File: src/rtl/sv_uart_pkg.sv
// ---------------------------------------------------------------------------
// sv_uart_pkg
// Shared definitions for the UART core: character width, stop-bit count and
// the state type of the receive-side word packer.
// ---------------------------------------------------------------------------
package sv_uart_pkg;

    // Bits per UART character; the packer assembles words from these.
    localparam int WORD_WIDTH = 8;

    // Stop bits framed around each character by the UART engine.
    localparam int STOP_BITS  = 1;

    // Receive packer collect FSM: IDLE holds no partial word, COLLECT does.
    typedef enum logic {
        RX_IDLE,
        RX_COLLECT
    } rx_pack_state_t;

    // Number of characters that make up one DATA_WIDTH-bit word.
    function automatic int words_num(input int data_width);
        return data_width / WORD_WIDTH;
    endfunction

endpackage

File: src/rtl/sv_uart_rx_timer.sv
// ---------------------------------------------------------------------------
// sv_uart_rx_timer
// Inter-byte timeout for the receive packer. Counts idle cycles while a
// partial word is held and flags when the partial word must be dropped.
//
// Ports:
//   iclk, irst_n  clock, asynchronous active-low reset
//   byte_accept   a byte is accepted this cycle (restarts the count)
//   word_idle     no partial word held (count held at zero)
//   itimeout      timeout in iclk cycles, 0 disables
//   expire        combinational: discard the partial word at this edge
//   otimeout      registered one-cycle pulse, the cycle after expire
// ---------------------------------------------------------------------------
module sv_uart_rx_timer (
    input  logic        iclk,
    input  logic        irst_n,
    input  logic        byte_accept,
    input  logic        word_idle,
    input  logic [15:0] itimeout,
    output logic        expire,
    output logic        otimeout
);

    logic [15:0] tcnt_q, tcnt_d;
    logic        otimeout_q, otimeout_d;

    // NOTE: every signal written here gets a default first, so no path
    // leaves a value unassigned and no latch is inferred.
    always_comb begin
        tcnt_d     = tcnt_q;
        otimeout_d = 1'b0;

        // Compare in 17 bits so a saturated count can never alias to a match.
        // An accept in the same cycle always wins over the timeout.
        expire = (itimeout != 16'd0)
              && (({1'b0, tcnt_q} + 17'd1) == {1'b0, itimeout})
              && !byte_accept
              && !word_idle;

        if (byte_accept || word_idle || expire) begin
            tcnt_d = 16'd0;
        end else if (tcnt_q != 16'hFFFF) begin
            tcnt_d = tcnt_q + 16'd1;
        end

        otimeout_d = expire;
    end

    // NOTE: state registers use non-blocking assignments so every flop
    // samples the values from before the edge, independent of block order.
    always_ff @(posedge iclk or negedge irst_n) begin
        if (!irst_n) begin
            tcnt_q     <= 16'd0;
            otimeout_q <= 1'b0;
        end else begin
            tcnt_q     <= tcnt_d;
            otimeout_q <= otimeout_d;
        end
    end

    assign otimeout = otimeout_q;

endmodule

File: src/rtl/sv_uart_rx_packer.sv
// ---------------------------------------------------------------------------
// sv_uart_rx_packer
// Receive-side word assembler. Collects WORDS_NUM consecutive bytes from the
// UART byte receiver into one DATA_WIDTH-bit AXI-Stream word, first byte in
// the most significant position (mirrors the MSB-first transmit path).
// A partial word that sees no new byte for itimeout cycles is discarded so a
// lost byte cannot misalign framing forever; a complete word is never lost.
//
// Ports:
//   iclk, irst_n   clock, asynchronous active-low reset
//   s_axis_*       8-bit byte stream from the UART receiver
//   m_axis_*       DATA_WIDTH-bit word stream towards the user
//   itimeout       inter-byte timeout in iclk cycles, 0 disables
//   otimeout       one-cycle pulse when a partial word is discarded
// ---------------------------------------------------------------------------
module sv_uart_rx_packer
    import sv_uart_pkg::*;
#(
    parameter int DATA_WIDTH = 24
) (
    input  logic                  iclk,
    input  logic                  irst_n,
    input  logic [7:0]            s_axis_tdata,
    input  logic                  s_axis_tvalid,
    output logic                  s_axis_tready,
    output logic [DATA_WIDTH-1:0] m_axis_tdata,
    output logic                  m_axis_tvalid,
    input  logic                  m_axis_tready,
    input  logic [15:0]           itimeout,
    output logic                  otimeout
);

    localparam int WORDS_NUM = words_num(DATA_WIDTH);
    localparam int ACC_W     = DATA_WIDTH - WORD_WIDTH;
    localparam int CNT_W     = $clog2(WORDS_NUM);
    localparam logic [CNT_W-1:0] LAST_CNT = CNT_W'(WORDS_NUM - 1);

    generate
        if ((DATA_WIDTH % 8) != 0 || DATA_WIDTH < 16) begin : g_bad_width
            $error("sv_uart_rx_packer: DATA_WIDTH must be a multiple of 8 and at least 16");
        end
    endgenerate

    rx_pack_state_t        state_q, state_d;
    logic [CNT_W-1:0]      cnt_q, cnt_d;
    logic [ACC_W-1:0]      acc_q, acc_d;
    logic [DATA_WIDTH-1:0] obuf_q, obuf_d;
    logic                  ofull_q, ofull_d;

    logic                  last_byte;
    logic                  byte_accept;
    logic                  expire;
    logic [ACC_W-1:0]      acc_shift;

    assign last_byte = (cnt_q == LAST_CNT);

    // Only the final byte of a word can stall, and only while the previous
    // word is still held downstream. This is the sole combinational path
    // from m_axis_tready.
    assign s_axis_tready = !(last_byte && ofull_q && !m_axis_tready);
    assign byte_accept   = s_axis_tvalid && s_axis_tready;

    // With a single accumulated byte there is nothing to shift out.
    generate
        if (ACC_W == WORD_WIDTH) begin : g_acc_single
            assign acc_shift = s_axis_tdata;
        end else begin : g_acc_shift
            assign acc_shift = {acc_q[ACC_W-WORD_WIDTH-1:0], s_axis_tdata};
        end
    endgenerate

    sv_uart_rx_timer u_timer (
        .iclk        (iclk),
        .irst_n      (irst_n),
        .byte_accept (byte_accept),
        .word_idle   (state_q == RX_IDLE),
        .itimeout    (itimeout),
        .expire      (expire),
        .otimeout    (otimeout)
    );

    // Collect FSM plus output register next-state logic.
    always_comb begin
        state_d = state_q;
        cnt_d   = cnt_q;
        acc_d   = acc_q;
        obuf_d  = obuf_q;
        ofull_d = ofull_q;

        // Downstream handshake frees the output; a word completing in the
        // same cycle sets it again below.
        if (ofull_q && m_axis_tready) begin
            ofull_d = 1'b0;
        end

        case (state_q)
            RX_IDLE: begin
                // WORDS_NUM >= 2, so the first byte is never the final one.
                if (byte_accept) begin
                    acc_d   = acc_shift;
                    cnt_d   = cnt_q + CNT_W'(1);
                    state_d = RX_COLLECT;
                end
            end
            RX_COLLECT: begin
                if (byte_accept) begin
                    if (last_byte) begin
                        obuf_d  = {acc_q, s_axis_tdata};
                        ofull_d = 1'b1;
                        acc_d   = '0;
                        cnt_d   = '0;
                        state_d = RX_IDLE;
                    end else begin
                        acc_d   = acc_shift;
                        cnt_d   = cnt_q + CNT_W'(1);
                    end
                end else if (expire) begin
                    // Drop only the partial word; obuf/ofull are untouched.
                    acc_d   = '0;
                    cnt_d   = '0;
                    state_d = RX_IDLE;
                end
            end
            default: begin
                acc_d   = '0;
                cnt_d   = '0;
                state_d = RX_IDLE;
            end
        endcase
    end

    always_ff @(posedge iclk or negedge irst_n) begin
        if (!irst_n) begin
            state_q <= RX_IDLE;
            cnt_q   <= '0;
            acc_q   <= '0;
            obuf_q  <= '0;
            ofull_q <= 1'b0;
        end else begin
            state_q <= state_d;
            cnt_q   <= cnt_d;
            acc_q   <= acc_d;
            obuf_q  <= obuf_d;
            ofull_q <= ofull_d;
        end
    end

    assign m_axis_tdata  = obuf_q;
    assign m_axis_tvalid = ofull_q;

endmodule
File: config.mk
export PLATFORM = asap7
export DESIGN_NAME = sv_uart_rx_packer
export DESIGN_NICKNAME = d
export VERILOG_FILES = /design/src/rtl/sv_uart_pkg.sv /design/src/rtl/sv_uart_rx_timer.sv /design/src/rtl/sv_uart_rx_packer.sv
export SDC_FILE = /design/constraint.sdc
export NUM_CORES = 1
export LEC_CHECK = 0
export BUFFER_PORTS_ARGS = -buffer_cell BUFx2_ASAP7_75t_R
export CELL_PAD_IN_SITES_DETAIL_PLACEMENT = 0
export CELL_PAD_IN_SITES_GLOBAL_PLACEMENT = 1
export CORE_ASPECT_RATIO = 0.6
export CORE_UTILIZATION = 51
export CORNER = TC
export CTS_BUF_LIST = BUFx8_ASAP7_75t_R
export DETAILED_ROUTE_END_ITERATION = 7
export GPL_ROUTABILITY_DRIVEN = 1
export PLACE_DENSITY = 0.89
export SLEW_MARGIN = 20
export SYNTH_ARGS = -nofsm -noshare
export SYNTH_HDL_FRONTEND = slang
export SYNTH_HIERARCHICAL = 1
export SYNTH_MINIMUM_KEEP_SIZE = 0
export SYNTH_SLANG_ARGS = --single-unit
File: constraint.sdc
# times in ps, capacitances in fF
create_clock -name iclk -period 1053 [get_ports iclk]
set_input_delay 105.3 -clock iclk [delete_from_list [all_inputs] [get_ports iclk]]
set_output_delay 105.3 -clock iclk [all_outputs]
set_load 0.5 [all_outputs]
; Word-level counts from Yosys, hierarchy flattened
; Cells that the tools add are included.
[totals]
regBits = 61
mem_count = 0
output_inout_bits = 27
input_bits = 28
mem_bits_rw = 0
latchBits = 0
romBits = 0
elab_cells = 53
[classes]
n_mul = 0
n_lt_le_gt_ge = 0
addsub = 3
n_div = 0
bitwise_logic = 1
n_mux = 21
eq_ne = 5
shift = 0
n_reduce_logical = 16
[ops]
columns = operator, count
row1 = $mux W16, 6
row2 = $pmux W16 S2, 1
row3 = $add A16 B1 Y17 const B, 1
row4 = $eq A17 B16 Y1, 1
row5 = $add A16 B1 Y16 const B, 1
row6 = $ne A16 B16 Y1 const B, 1
row7 = $reduce_bool A16 Y1, 1
row8 = $mux W1, 8
row9 = $mux W2, 4
row10 = $logic_and A1 B1 Y1, 7
row11 = $pmux W2 S2, 1
row12 = $logic_not A1 Y1, 3
row13 = $ne A3 B1 Y1 const B, 1
row14 = $reduce_and A3 Y1, 1
row15 = $add A2 B1 Y2 const B, 1
row16 = $eq A2 B2 Y1 const B, 1
row17 = $logic_or A1 B1 Y1, 2
row18 = $ne A2 B1 Y1 const B, 1
row19 = $pmux W1 S2, 1
row20 = $reduce_and A2 Y1, 1
row21 = $reduce_bool A2 Y1, 1
row22 = $not A1 Y1, 1

; Depth between registers and ports, before layout
; Gate-level depths: netlist (run 1).
[depth]
word_depth = 11
ltp_mapped = 13
ltp_nobuf = 11

; Hierarchy
; The synthesis (run 1) kept the hierarchy.
[modules_own_cells]
columns = module, area_each_um2, seq_area_each_um2, cells_per_inst, instances
row1 = sv_uart_rx_packer, 28.402, 16.680, 175, 1
row2 = sv_uart_rx_timer, 20.106, 6.444, 138, 1

; Least setup slack after synthesis (run 1)
; No wires, ideal clock.
[synth_path]
path_kind = register to register
startpoint = reg u_timer.tcnt_q[2]
endpoint = reg acc_q[10]
synth_period_minus_slack_ps = 436.4
n_path_buf = 3
required_ps = 1025.6
path_stages_with_launch = 14
path_slack_ps = 616.6
setup_time_ps = 27.4
arrival_time_ps = 409.0
path_cell_list = DFFASRHQNx1 BUFx4f OR4x1 BUFx3 OR3x2 OR3x1 XOR2x2 XOR2x2 OR3x1 NOR2x1 AND2x2 OR2x2 BUFx6f OAI22x1
[synth_between]
elab_chain_len = 7
[synth_rtl]
columns = item, line
row1 = "start, declared", sv_uart_rx_timer.sv:24  ; logic [15:0] tcnt_q, tcnt_d;
row2 = "start signal, assigned", sv_uart_rx_timer.sv:56  ; tcnt_q <= tcnt_d;
row3 = $add A16 B1 Y17, sv_uart_rx_timer.sv:36  ; && (({1'b0, tcnt_q} + 17'd1) == {1'b0, itimeout})
row4 = $eq A17 B16 Y1, sv_uart_rx_timer.sv:36
row5 = $logic_and A1 B1 Y1, sv_uart_rx_timer.sv:36
row6 = $logic_and A1 B1 Y1, sv_uart_rx_timer.sv:37  ; && !byte_accept
row7 = $logic_and A1 B1 Y1, sv_uart_rx_timer.sv:38  ; && !word_idle;
row8 = net expire, sv_uart_rx_packer.sv:52  ; logic expire;
row9 = $ne A3 B1 Y1 (no source line), n/a
row10 = $reduce_and A2 Y1 (no source line), n/a
row11 = "end signal, assigned", sv_uart_rx_packer.sv:136  ; acc_q <= '0;
row12 = "end signal, assigned", sv_uart_rx_packer.sv:142  ; acc_q <= acc_d;
row13 = "end, declared", sv_uart_rx_packer.sv:46  ; logic [ACC_W-1:0] acc_q, acc_d;
; The timed path passes the listed nets, and every way through them passes these cells.
; A chain may end at the register's enable or synchronous reset.

; Final worst setup path (run 1)
[layout_path]
startpoint = reg u_timer.tcnt_q[0]
endpoint = reg acc_q[6]
; The elaborated chain is that of the path after synthesis.

==> reports/qor.yml, run 1 <==
status:
  run_status: "completed"
pwr:
  clkPwrFrac_pct: 23.4
  swShare_pct: 32.6
  power.leakage_nw: 38.3
  p_int_uw: 170
  p_comb_share_pct: 33.1
  p_seq_share_pct: 43.6
  p_switching_uw: 82.6
  vdd_drop_max_mv: 1.32
  p_total_uw: 253
  power_density_mw_per_mm2: 4420
die:
  start_util_pct: 53.1
  num_rows: 27
  core_area_um2: 91.3
  die-area_um2: 139
  io_pins: 55
  die_x_um: 14.6
  die_h_um: 9.55
sta:
  slew_violations: 0
  tightest_slew_ps: 215
  min_period_ps: 487
  fin_tns_setup_ps: 0
  slew_headroom_pct: 32.9
  fmax_mhz: 2050
  setup_viol: 0
  final.setup_skew_ps: 2.92
  fin_crit_sh_pct: 46.3
  finalHoldViolCount: 0
  finalWorstSetupSlack_ps: 566
  rsz0062_at_grt: "no"
place:
  pre_cts_ws_ps: 573
  dp_hpwl_um: 676
  gp_congestion: 0.569
  place_area_um2: 55.2
  io_buffers: 54
worst_hold_path:
  holdPathEnd: "acc_q[11]$_DFFE_PN0P_"
  holdCritStartpoint: "acc_q[11]$_DFFE_PN0P_"
  worstHoldPathType: "reg2reg"
  holdPathStages: 1
clock_network:
  cts_tree: "built"
  numCtsBuffers: 9
  numClockSinks: 61
  clk_path_buf_depth: 2
  postCtsHoldBufs: 0
  cts_setup_buffers: 0
  cts_resized: 0
  clk_latency_ps: 52
  htree_levels: 3
  cts.reportedPaths.clkPinSlew_ps: 15
  clock-root-buffer: "BUFx8"
routing:
  ant_nets: 0
  vias: 3221
  drt_iter0_markers: 40
  totalWireLength_um: 886
  viasPerCell: 6.70
  wl_per_cell_um: 1.84
  drc: 0
  first_pass_iters: 3
global_route:
  grt.total_usage_pct: 8.28
  grt_pass1_vias: 2975
  grt_start_max_net_pins: 62
  grt-ovfl-total: 0
  grt_pass1_wl_um: 1440
logic_synthesis:
  ys_seq_elements: 61
  ys.flop_type: "DFFASRHQNx1"
  synth_area_um2: 48.5
  syn_inst: 313
  yosysUniqueCellTypes: 33
  avgSynthCellArea_um2: 0.155
  yosysWarnings: 33
  ys_seq_area_share_pct: 47.7
  async_flop_share_pct: 100
critical_path:
  path_buf_inv: 0
  end_kind: "flop"
  reg2reg_from: "u_timer/tcnt_q[0]$_DFFE_PN0P_"
  worstSetupStartpointType: "flop"
  arrival_ps: 533
  worstSetupPathType: "reg2reg"
  reg2reg_to: "acc_q[6]$_DFFE_PN0P_"
  critical_path_depth: 10
  crit_family: "simple AND/OR/NAND/NOR gates"
  worstPathMaxFanout: 10
  rr_worst_depth: 10
  slowest_delay_ps: 88
  slowest_stage: "DFFASRHQNx1"
  path_cells: "OR4x1, OR3x2, OR4x1, XNOR2x2, OR3x1, OR3x1, NOR2x1, AND2x2, NOR2x1, AO22x1"
  reg2reg_setup_slack_ps: 566
  crit_required_ps: 1098
final_layout:
  syn_to_final_growth_pct: 18.0
  fin_util_pct: 62.7
  n_fill_cell: 491
  nets: 451
  drive_gt1_share_pct: 36.5
  design_area_um2: 57.3
  diodes: 0
job:
  drv_cap: 0
[cells in the mapped netlist (all sizes together) (10+ instances only)]
master	count	area [µm²]
DFFASRHQN	61	23.1
INV	43	1.90
OA21	30	3.06
NAND2	22	1.92
XOR2	17	2.73
BUF	15	1.52
XNOR2	15	2.43
OR3	13	1.17
OR4	12	1.22
AND2	11	0.962
AO21	11	0.977
OAI22	10	1.46
[state kept, by name (all words and copies together) (netlist names)]
signal / count
state_q: 1
cnt_q: 2
m_axis_tvalid: 1
u_timer/otimeout: 1
m_axis_tdata: 24
acc_q: 16
u_timer/tcnt_q: 16
[power groups by stage]
stage	combinational [mW]	clock, mW	sequential (mW)
after detailed placement	0.0841	0	0.111
after CTS	0.0843	0.0596	0.110
after floorplan	0.0656	0	0.107
final	0.0837	0.0592	0.110
after global routing	0.0893	0.0618	0.112
after global placement	0.0831	0	0.111
[worst max path at each step]
stage / from / endpoint / slack [ps]
5_1_grt: u_timer/tcnt_q[0]$_DFFE_PN0P_ / acc_q[5]$_DFFE_PN0P_ / 555
3_3_place_gp: u_timer/tcnt_q[0]$_DFFE_PN0P_ / acc_q[6]$_DFFE_PN0P_ / 582
4_1_cts: u_timer/tcnt_q[0]$_DFFE_PN0P_ / acc_q[5]$_DFFE_PN0P_ / 570
2_1_floorplan: u_timer/tcnt_q[2]$_DFFE_PN0P_ / acc_q[10]$_DFFE_PN0P_ / 617
6_report: u_timer/tcnt_q[0]$_DFFE_PN0P_ / acc_q[6]$_DFFE_PN0P_ / 566
3_5_place_dp: u_timer/tcnt_q[0]$_DFFE_PN0P_ / acc_q[6]$_DFFE_PN0P_ / 573
[placed cells by master, fill, tap and decap left out]
cell / instances
DFFASRHQNx1: 61
TIEHIx1: 61
BUFx2: 54
INVx1: 43
OA21x2: 30
NAND2x1: 22
XOR2x2: 17
XNOR2x2: 13
OR4x1: 12
OR3x1: 11
AND2x2: 11
AO21x1: 10
OAI22x1: 10
BUFx8: 10
NOR2x1: 9
AO22x1: 8
OR2x2: 6
AND3x1: 6
OR5x1: 6
INVx2: 3
OAI21x1: 3
AOI21x1: 3
OA31x2: 2
NOR3x1: 2
INVx4: 2
AND4x1: 2
OR3x2: 2
XNOR2x1: 2
OA211x2: 2
OR2x6: 1
AND5x2: 1
AO21x2: 1
BUFx3: 1
[cells by family after synthesis]
kind of cell | after synthesis | synth area share (%)
other | 2 | 0.180
flip-flops | 61 | 47.7
AND/OR/NAND/NOR | 91 | 18.2
buffers and inverters | 58 | 7.03
AO/OA/AOI/OAI | 69 | 16.3
XOR/XNOR | 32 | 10.6
[cell type report]
class / count / area, µm² / area share, %
repair buffers: 55 / 4.02 / 7.03
multi-input cells: 192 / 21.9 / 38.2
clock buffers: 10 / 1.75 / 3.06
well taps: 54 / 1.57 / 2.75
flip-flops and latches: 61 / 23.1 / 40.4
tie cells: 61 / 2.67 / 4.66
inverters: 43 / 1.90 / 3.31
clock inverters: 5 / 0.335 / 0.586
[through the flow]
| stage | cells | hold slack (ps) |
|---|---|---|
| floorplan | 372 | 57.7 |
| global placement | 466 | 60.2 |
| detailed placement | 466 | 60.3 |
| CTS | 481 | 60.2 |
| global route | 481 | 60.4 |
| finish | 481 | 60.3 |
[per-layer routing]
metal	vias up	wire length [µm]	global-route usage [%]
M4	44	99	3.24
M2	1759	379	21.3
M1	1198	-	-
M7	-	0	0
M3	220	366	13.6
M6	0	0	0
M5	0	40	2.99
Note: power is estimated with default switching activity, not from simulation.
==> run 2, diff against run 1 <==
CORE_UTILIZATION = 48   (was 51)
PLACE_DENSITY = 0.85   (was 0.89)
clock period = 461 ps   (was 1053 ps; I/O delays follow)
==> run 2 against run 1 <==
  * Via count rose by 1.4%
  * Critical endpoint is now acc_q[3]$_DFFE_PN0P_
  * Critical path type unchanged
  * Largest power group unchanged
  * Hold slack got worse by 43 ps
  * Total power rose by 130%
  * Final area rose by 2.0%
  * First-iteration DRC count rose by 88%
  * Maximum frequency rose by 9.9%
  * Sequential cell count did not move
  * Die area rose by 5.2%
  * Cell count rose by 2.5%
  * Clock power rose by 150%
  * Register-to-register slack got worse by 550 ps
==> reports/qor.yml, run 2 (same netlist as run 1, synthesis figures left out) <==
place:
  dp_cells: 477
  dp_hpwl_um: 690
  io_buffers: 54
  place_area_um2: 56.0
  gp_congestion: 0.625
  pre_cts_ws_ps: 21.6
die:
  core_area_um2: 97.6
  die_x_um: 15.0
  die_h_um: 9.79
  num_rows: 28
  start_util_pct: 49.7
  die-area_um2: 147
  io_pins: 55
critical_path:
  worstSetupStartpointType: "flop"
  crit_required_ps: 506
  worstPathMaxFanout: 8
  arrival_ps: 489
  reg2reg_setup_slack_ps: 18
  end_kind: "flop"
  worstSetupPathType: "reg2reg"
routing:
  drc: 0
  vias: 3266
  first_pass_iters: 4
  wl_per_cell_um: 1.83
  totalWireLength_um: 900
  drt_iter0_markers: 75
  viasPerCell: 6.62
  ant_nets: 0
clock_network:
  clk_latency_ps: 52
  clock-root-buffer: "BUFx8"
  numCtsBuffers: 9
  cts_setup_buffers: 0
  htree_levels: 3
  numClockSinks: 61
  postCtsHoldBufs: 0
  cts.reportedPaths.clkPinSlew_ps: 14
  clk_path_buf_depth: 2
  cts_tree: "built"
  cts_resized: 0
sta:
  fin_crit_sh_pct: 96.2
  slew_violations: 0
  fin_tns_setup_ps: 0
  slew_headroom_pct: 35.9
  finalHoldViolCount: 0
  tightest_slew_ps: 205
  min_period_ps: 443
  final.setup_skew_ps: 2.72
  fmax_mhz: 2250
  finalWorstSetupSlack_ps: 17.5
  setup_viol: 0
  rsz0062_at_grt: "no"
final_layout:
  syn_to_final_growth_pct: 20.3
  nets: 460
  diodes: 0
  finalNonFillerCells: 493
  n_fill_cell: 517
  drive_gt1_share_pct: 38.0
  design_area_um2: 58.4
  fin_util_pct: 59.8
  layout_common_cells: "DFFASRHQNx1 (61), TIEHIx1 (61), BUFx2 (54), INVx1 (43), OA21x2 (30)"
  largest_reg_flops: 24
worst_hold_path:
  worstHoldPathType: "in2reg"
global_route:
  grt_start_max_net_pins: 48
  grt_pass1_vias: 3023
  grt_pass1_wl_um: 1450
  grt-ovfl-total: 0
  grt.total_usage_pct: 7.77
pwr:
  vdd_drop_max_mv: 3.27
  power_density_mw_per_mm2: 10200
  power.leakage_nw: 40.5
job:
  drv_cap: 0
status:
  run_status: "completed"
[run 2: cell count changes in the layout (fill, tap and decap cells not counted)]
cell   before  now
BUFx3       1   10
BUFx8      10   12
INVx2       3    2
INVx3       0    1
INVx4       2    1
[run 2: per-stage QoR]
step | hold slack [ps] | power (mW)
floorplan | 24.9 | 0.393
global placement | 60.3 | 0.447
CTS | 16.8 | 0.597
finish | 17.5 | 0.594
global route | 16.2 | 0.617
detailed placement | 59.2 | 0.450
[run 2: final timing paths]
path,depth (start not counted),endpoint,from
min in group asynchronous,1,m_axis_tdata[6]$_DFFE_PN0P_,irst_n
max in group asynchronous,2,u_timer/otimeout$_DFF_PN0_,irst_n
worst max-delay path,10,acc_q[3]$_DFFE_PN0P_,u_timer/tcnt_q[7]$_DFFE_PN0P_
worst min-delay path,2,acc_q[5]$_DFFE_PN0P_,s_axis_tdata[5]
worst min register to register,1,acc_q[12]$_DFFE_PN0P_,acc_q[12]$_DFFE_PN0P_
worst max register to register,10,acc_q[3]$_DFFE_PN0P_,u_timer/tcnt_q[7]$_DFFE_PN0P_
[run 2: critical path: stages, from the launching register on]
cell and delay, ps:
DFFASRHQNx1 70, OR4x1 59, OR3x2 53, OR4x1 49, XNOR2x2 30, OR3x1 31, OR3x1 31, NOR2x1 18
AND2x2 32, NOR2x1 25, AO22x1 35
[run 2: final cells by class]
| type | count | area (µm²) | share of cell area, % |
|---|---|---|---|
| clock buffers | 12 | 2.10 | 3.60 |
| repair buffers | 64 | 4.81 | 8.24 |
| well taps | 56 | 1.63 | 2.80 |
| clock inverters | 4 | 0.262 | 0.450 |
| flip-flops and latches | 61 | 23.1 | 39.6 |
| inverters | 43 | 1.90 | 3.25 |
| multi-input cells | 192 | 21.9 | 37.5 |
| tie cells | 61 | 2.67 | 4.57 |
[run 2: routing by layer]
metal  GRT usage (%)  vias to the layer above  wire length, µm
M1                 -                     1217                -
M2              20.7                     1803              410
M3              12.2                      199              361
M4              2.68                       47               84
M5              3.20                        0               44
M6                 0                        0                0
M7                 0                        -                0
[run 2: where the power goes]
group | internal, mW | switching (mW) | total (mW) | leakage, nW
clock network | 0.0903 | 0.0578 | 0.148 | 3.12
logic | 0.104 | 0.0949 | 0.199 | 27.3
registers | 0.211 | 0.0355 | 0.247 | 10.1
total | 0.406 | 0.188 | 0.594 | 40.5
==> run 3, diff against run 2 <==
ABC_AREA = 1   (was unset)
CORE_UTILIZATION = 49   (was 48)
PLACE_DENSITY = 0.86   (was 0.85)
SKIP_LAST_GASP = 1   (was unset)
==> run 3 against run 2 <==
  * First-iteration DRC count grew 4.0%
  * Critical path depth grew 3
  * Hold slack lost 2.0 ps
  * Largest power group is now combinational cells
  * Non-clock buffer count grew 14
  * Count of clock-buffer cells in the layout is the same
  * Final area grew 29%
  * Largest cell class is now multi-input gates
  * Clock power is essentially flat
  * Via count grew 34%
==> reports/qor.yml, run 3 <==
status:
  run_status: "completed"
pwr:
  vdd_drop_max_mv: 2.25
  p_comb_share_pct: 41.5
  power.leakage_nw: 52.9
  clkPwrFrac_pct: 24.7
  power_density_mw_per_mm2: 8100
  p_total_uw: 611
  p_seq_share_pct: 33.9
  p_switching_uw: 247
  p_int_uw: 364
  swShare_pct: 40.5
die:
  num_rows: 32
  die-area_um2: 182
  die_x_um: 16.8
  die_h_um: 10.9
  io_pins: 55
  start_util_pct: 50.4
  core_area_um2: 127
final_layout:
  diodes: 0
  drive_gt1_share_pct: 24.9
  largest_reg_flops: 24
  syn_to_final_growth_pct: 17.5
  nets: 634
  mostFrequentLayoutCell: "INVx1"
  fin_util_pct: 59.2
  design_area_um2: 75.5
  layout_common_cells: "INVx1 (85), OAI21x1 (81), DFFASRHQNx1 (61), TIEHIx1 (61), BUFx2 (54)"
routing:
  ant_nets: 0
  vias: 4391
  wl_m4_um: 129
  wl_m2_um: 538
  drc: 0
  first_pass_iters: 3
  viasPerCell: 6.51
  wl_per_cell_um: 1.81
  wl_m3_um: 515
  totalWireLength_um: 1220
  drt_iter0_markers: 78
logic_synthesis:
  syn_inst: 474
  synth_area_leader_cell: "DFFASRHQNx1"
  synth.most_common_cell: "INVx1"
  synth_comb_area_leader: "simple AND/OR/NAND/NOR gates"
  async_flop_share_pct: 100
  ys_seq_area_share_pct: 36.0
  avgSynthCellArea_um2: 0.136
  yosysUniqueCellTypes: 32
  synth_xor_area_share_pct: 3.06
  yosysTopAreaCellShare_pct: 36.0
  ys_seq_elements: 61
  ys.flop_type: "DFFASRHQNx1"
  synthSimpleGateAreaFrac_pct: 29.3
  synth_area_um2: 64.2
  yosysWarnings: 33
  ys_top_cells_by_area: "DFFASRHQNx1 (36%), OAI21x1 (15%), NAND3x1 (7.5%)"
  synth_fa_ha_area_share_pct: 0
  synth_compound_area_share_pct: 21.9
  synth_top_cells_by_count: "INVx1 (85), OAI21x1 (81), DFFASRHQNx1 (61), NOR2x1 (53), NAND2x1 (48)"
place:
  gp_congestion: 0.595
  io_buffers: 54
  dp_hpwl_um: 912
  pre_cts_ws_ps: -1.92
  place_area_um2: 72.3
sta:
  fin_crit_sh_pct: 96.9
  finalWorstSetupSlack_ps: 14.2
  setup_viol: 0
  fmax_mhz: 2240
  final.setup_skew_ps: 2.87
  slew_headroom_pct: 19.7
  tightest_slew_ps: 257
  slew_violations: 0
  fin_tns_setup_ps: 0
  finalHoldViolCount: 0
  min_period_ps: 447
global_route:
  grtUsagem3_pct: 13.6
  grt_busiest_layer: "M2"
  grt_pass1_wl_um: 1960
  grt.total_usage_pct: 8.29
  grt_start_max_net_pins: 49
  grt_pass1_vias: 4034
  grt_use_m4_pct: 2.75
  grt.m2_usage_pct: 22.4
  grt-ovfl-total: 0
critical_path:
  slowest_stage: "DFFASRHQNx1"
  crit_required_ps: 494
  worstPathMaxFanout: 9
  end_kind: "flop"
  worstSetupStartpointType: "flop"
  arrival_ps: 480
  slowest_delay_ps: 72
  worstSetupPathType: "reg2reg"
  path_cells: "NOR2x1, NAND2x1, NOR2x2, AND2x4, XNOR2x1, XOR2x2, NOR2x1, NAND3x1, NOR3x1, NAND2x2, BUFx6f, NAND3x1, NAND2x1"
clock_network:
  clk_path_buf_depth: 2
  postCtsHoldBufs: 0
  cts.reportedPaths.clkPinSlew_ps: 16
  htree_levels: 3
  numClockSinks: 61
  clk_latency_ps: 52
  cts_tree: "built"
  clock-root-buffer: "BUFx8"
  numCtsBuffers: 9
worst_hold_path:
  worstHoldPathType: "in2reg"
job:
  drv_cap: 0
[run 3: power by group through the flow]
stage	logic, mW	registers [mW]	clock network, mW
floorplan	0.201	0.207	0
global placement	0.252	0.210	0
detailed placement	0.254	0.209	0
CTS	0.255	0.207	0.152
global route	0.268	0.209	0.156
finish	0.253	0.207	0.151
[run 3: metrics by stage]
| stage | std cells | hold WS, ps |
|---|---|---|
| after floorplan | 533 | 24.9 |
| after global placement | 651 | 56.0 |
| after detailed placement | 651 | 56.0 |
| after CTS | 667 | 14.8 |
| after global routing | 675 | 14.7 |
| final | 675 | 15.6 |
[run 3: area by class of cell]
cell class | count | area [µm²]
Inverter | 92 | 4.20
Clock buffer | 12 | 2.10
Tap cell | 64 | 1.87
Clock inverter | 4 | 0.248
Fill cell | 667 | 51.9
Sequential cell | 61 | 23.1
Timing Repair Buffer | 78 | 6.15
Multi-Input combinational cell | 303 | 35.1
Tie cell | 61 | 2.67
[run 3: cells by family after synthesis]
kind of cell / Yosys count
and+or+nand+nor: 169
buffers and inverters: 109
other: 2
xor gates and xnor gates: 12
AOI/OAI and AO/OA: 121
DFF: 61
[run 3: critical path: cells and delay by family (launching register included)]
family,cells,cell delay (ps)
AND/OR/NAND/NOR,10,255
buffers and inverters,1,29
XOR/XNOR,2,65
flip-flops,1,72
[run 3: path summary, 6_finish.rpt]
kind	startpoint	end	slack (ps)	cells after the start
max in group asynchronous	irst_n	u_timer/tcnt_q[8]$_DFFE_PN0P_	336	2
setup reg to reg	u_timer/tcnt_q[5]$_DFFE_PN0P_	acc_q[3]$_DFFE_PN0P_	14	13
setup / recovery	u_timer/tcnt_q[5]$_DFFE_PN0P_	acc_q[3]$_DFFE_PN0P_	14	13
hold / removal	s_axis_tdata[4]	m_axis_tdata[4]$_DFFE_PN0P_	16	3
min in group asynchronous	irst_n	m_axis_tdata[21]$_DFFE_PN0P_	23	1
hold reg to reg	acc_q[11]$_DFFE_PN0P_	m_axis_tdata[19]$_DFFE_PN0P_	55	1
[run 3: what timing repair did]
action                     4_1_cts  5_1_grt
resized for setup                0        1
setup endpoints to repair        0       18
setup buffers                    0        7
hold endpoints to repair         0        0
[run 3: routing by layer]
| metal | vias up | share of wire (%) |
|---|---|---|
| M1 | 1674 | - |
| M4 | 41 | 11 |
| M5 | 0 | 3.0 |
| M7 | - | 0 |
| M6 | 0 | 0 |
| M2 | 2414 | 44 |
| M3 | 262 | 42 |
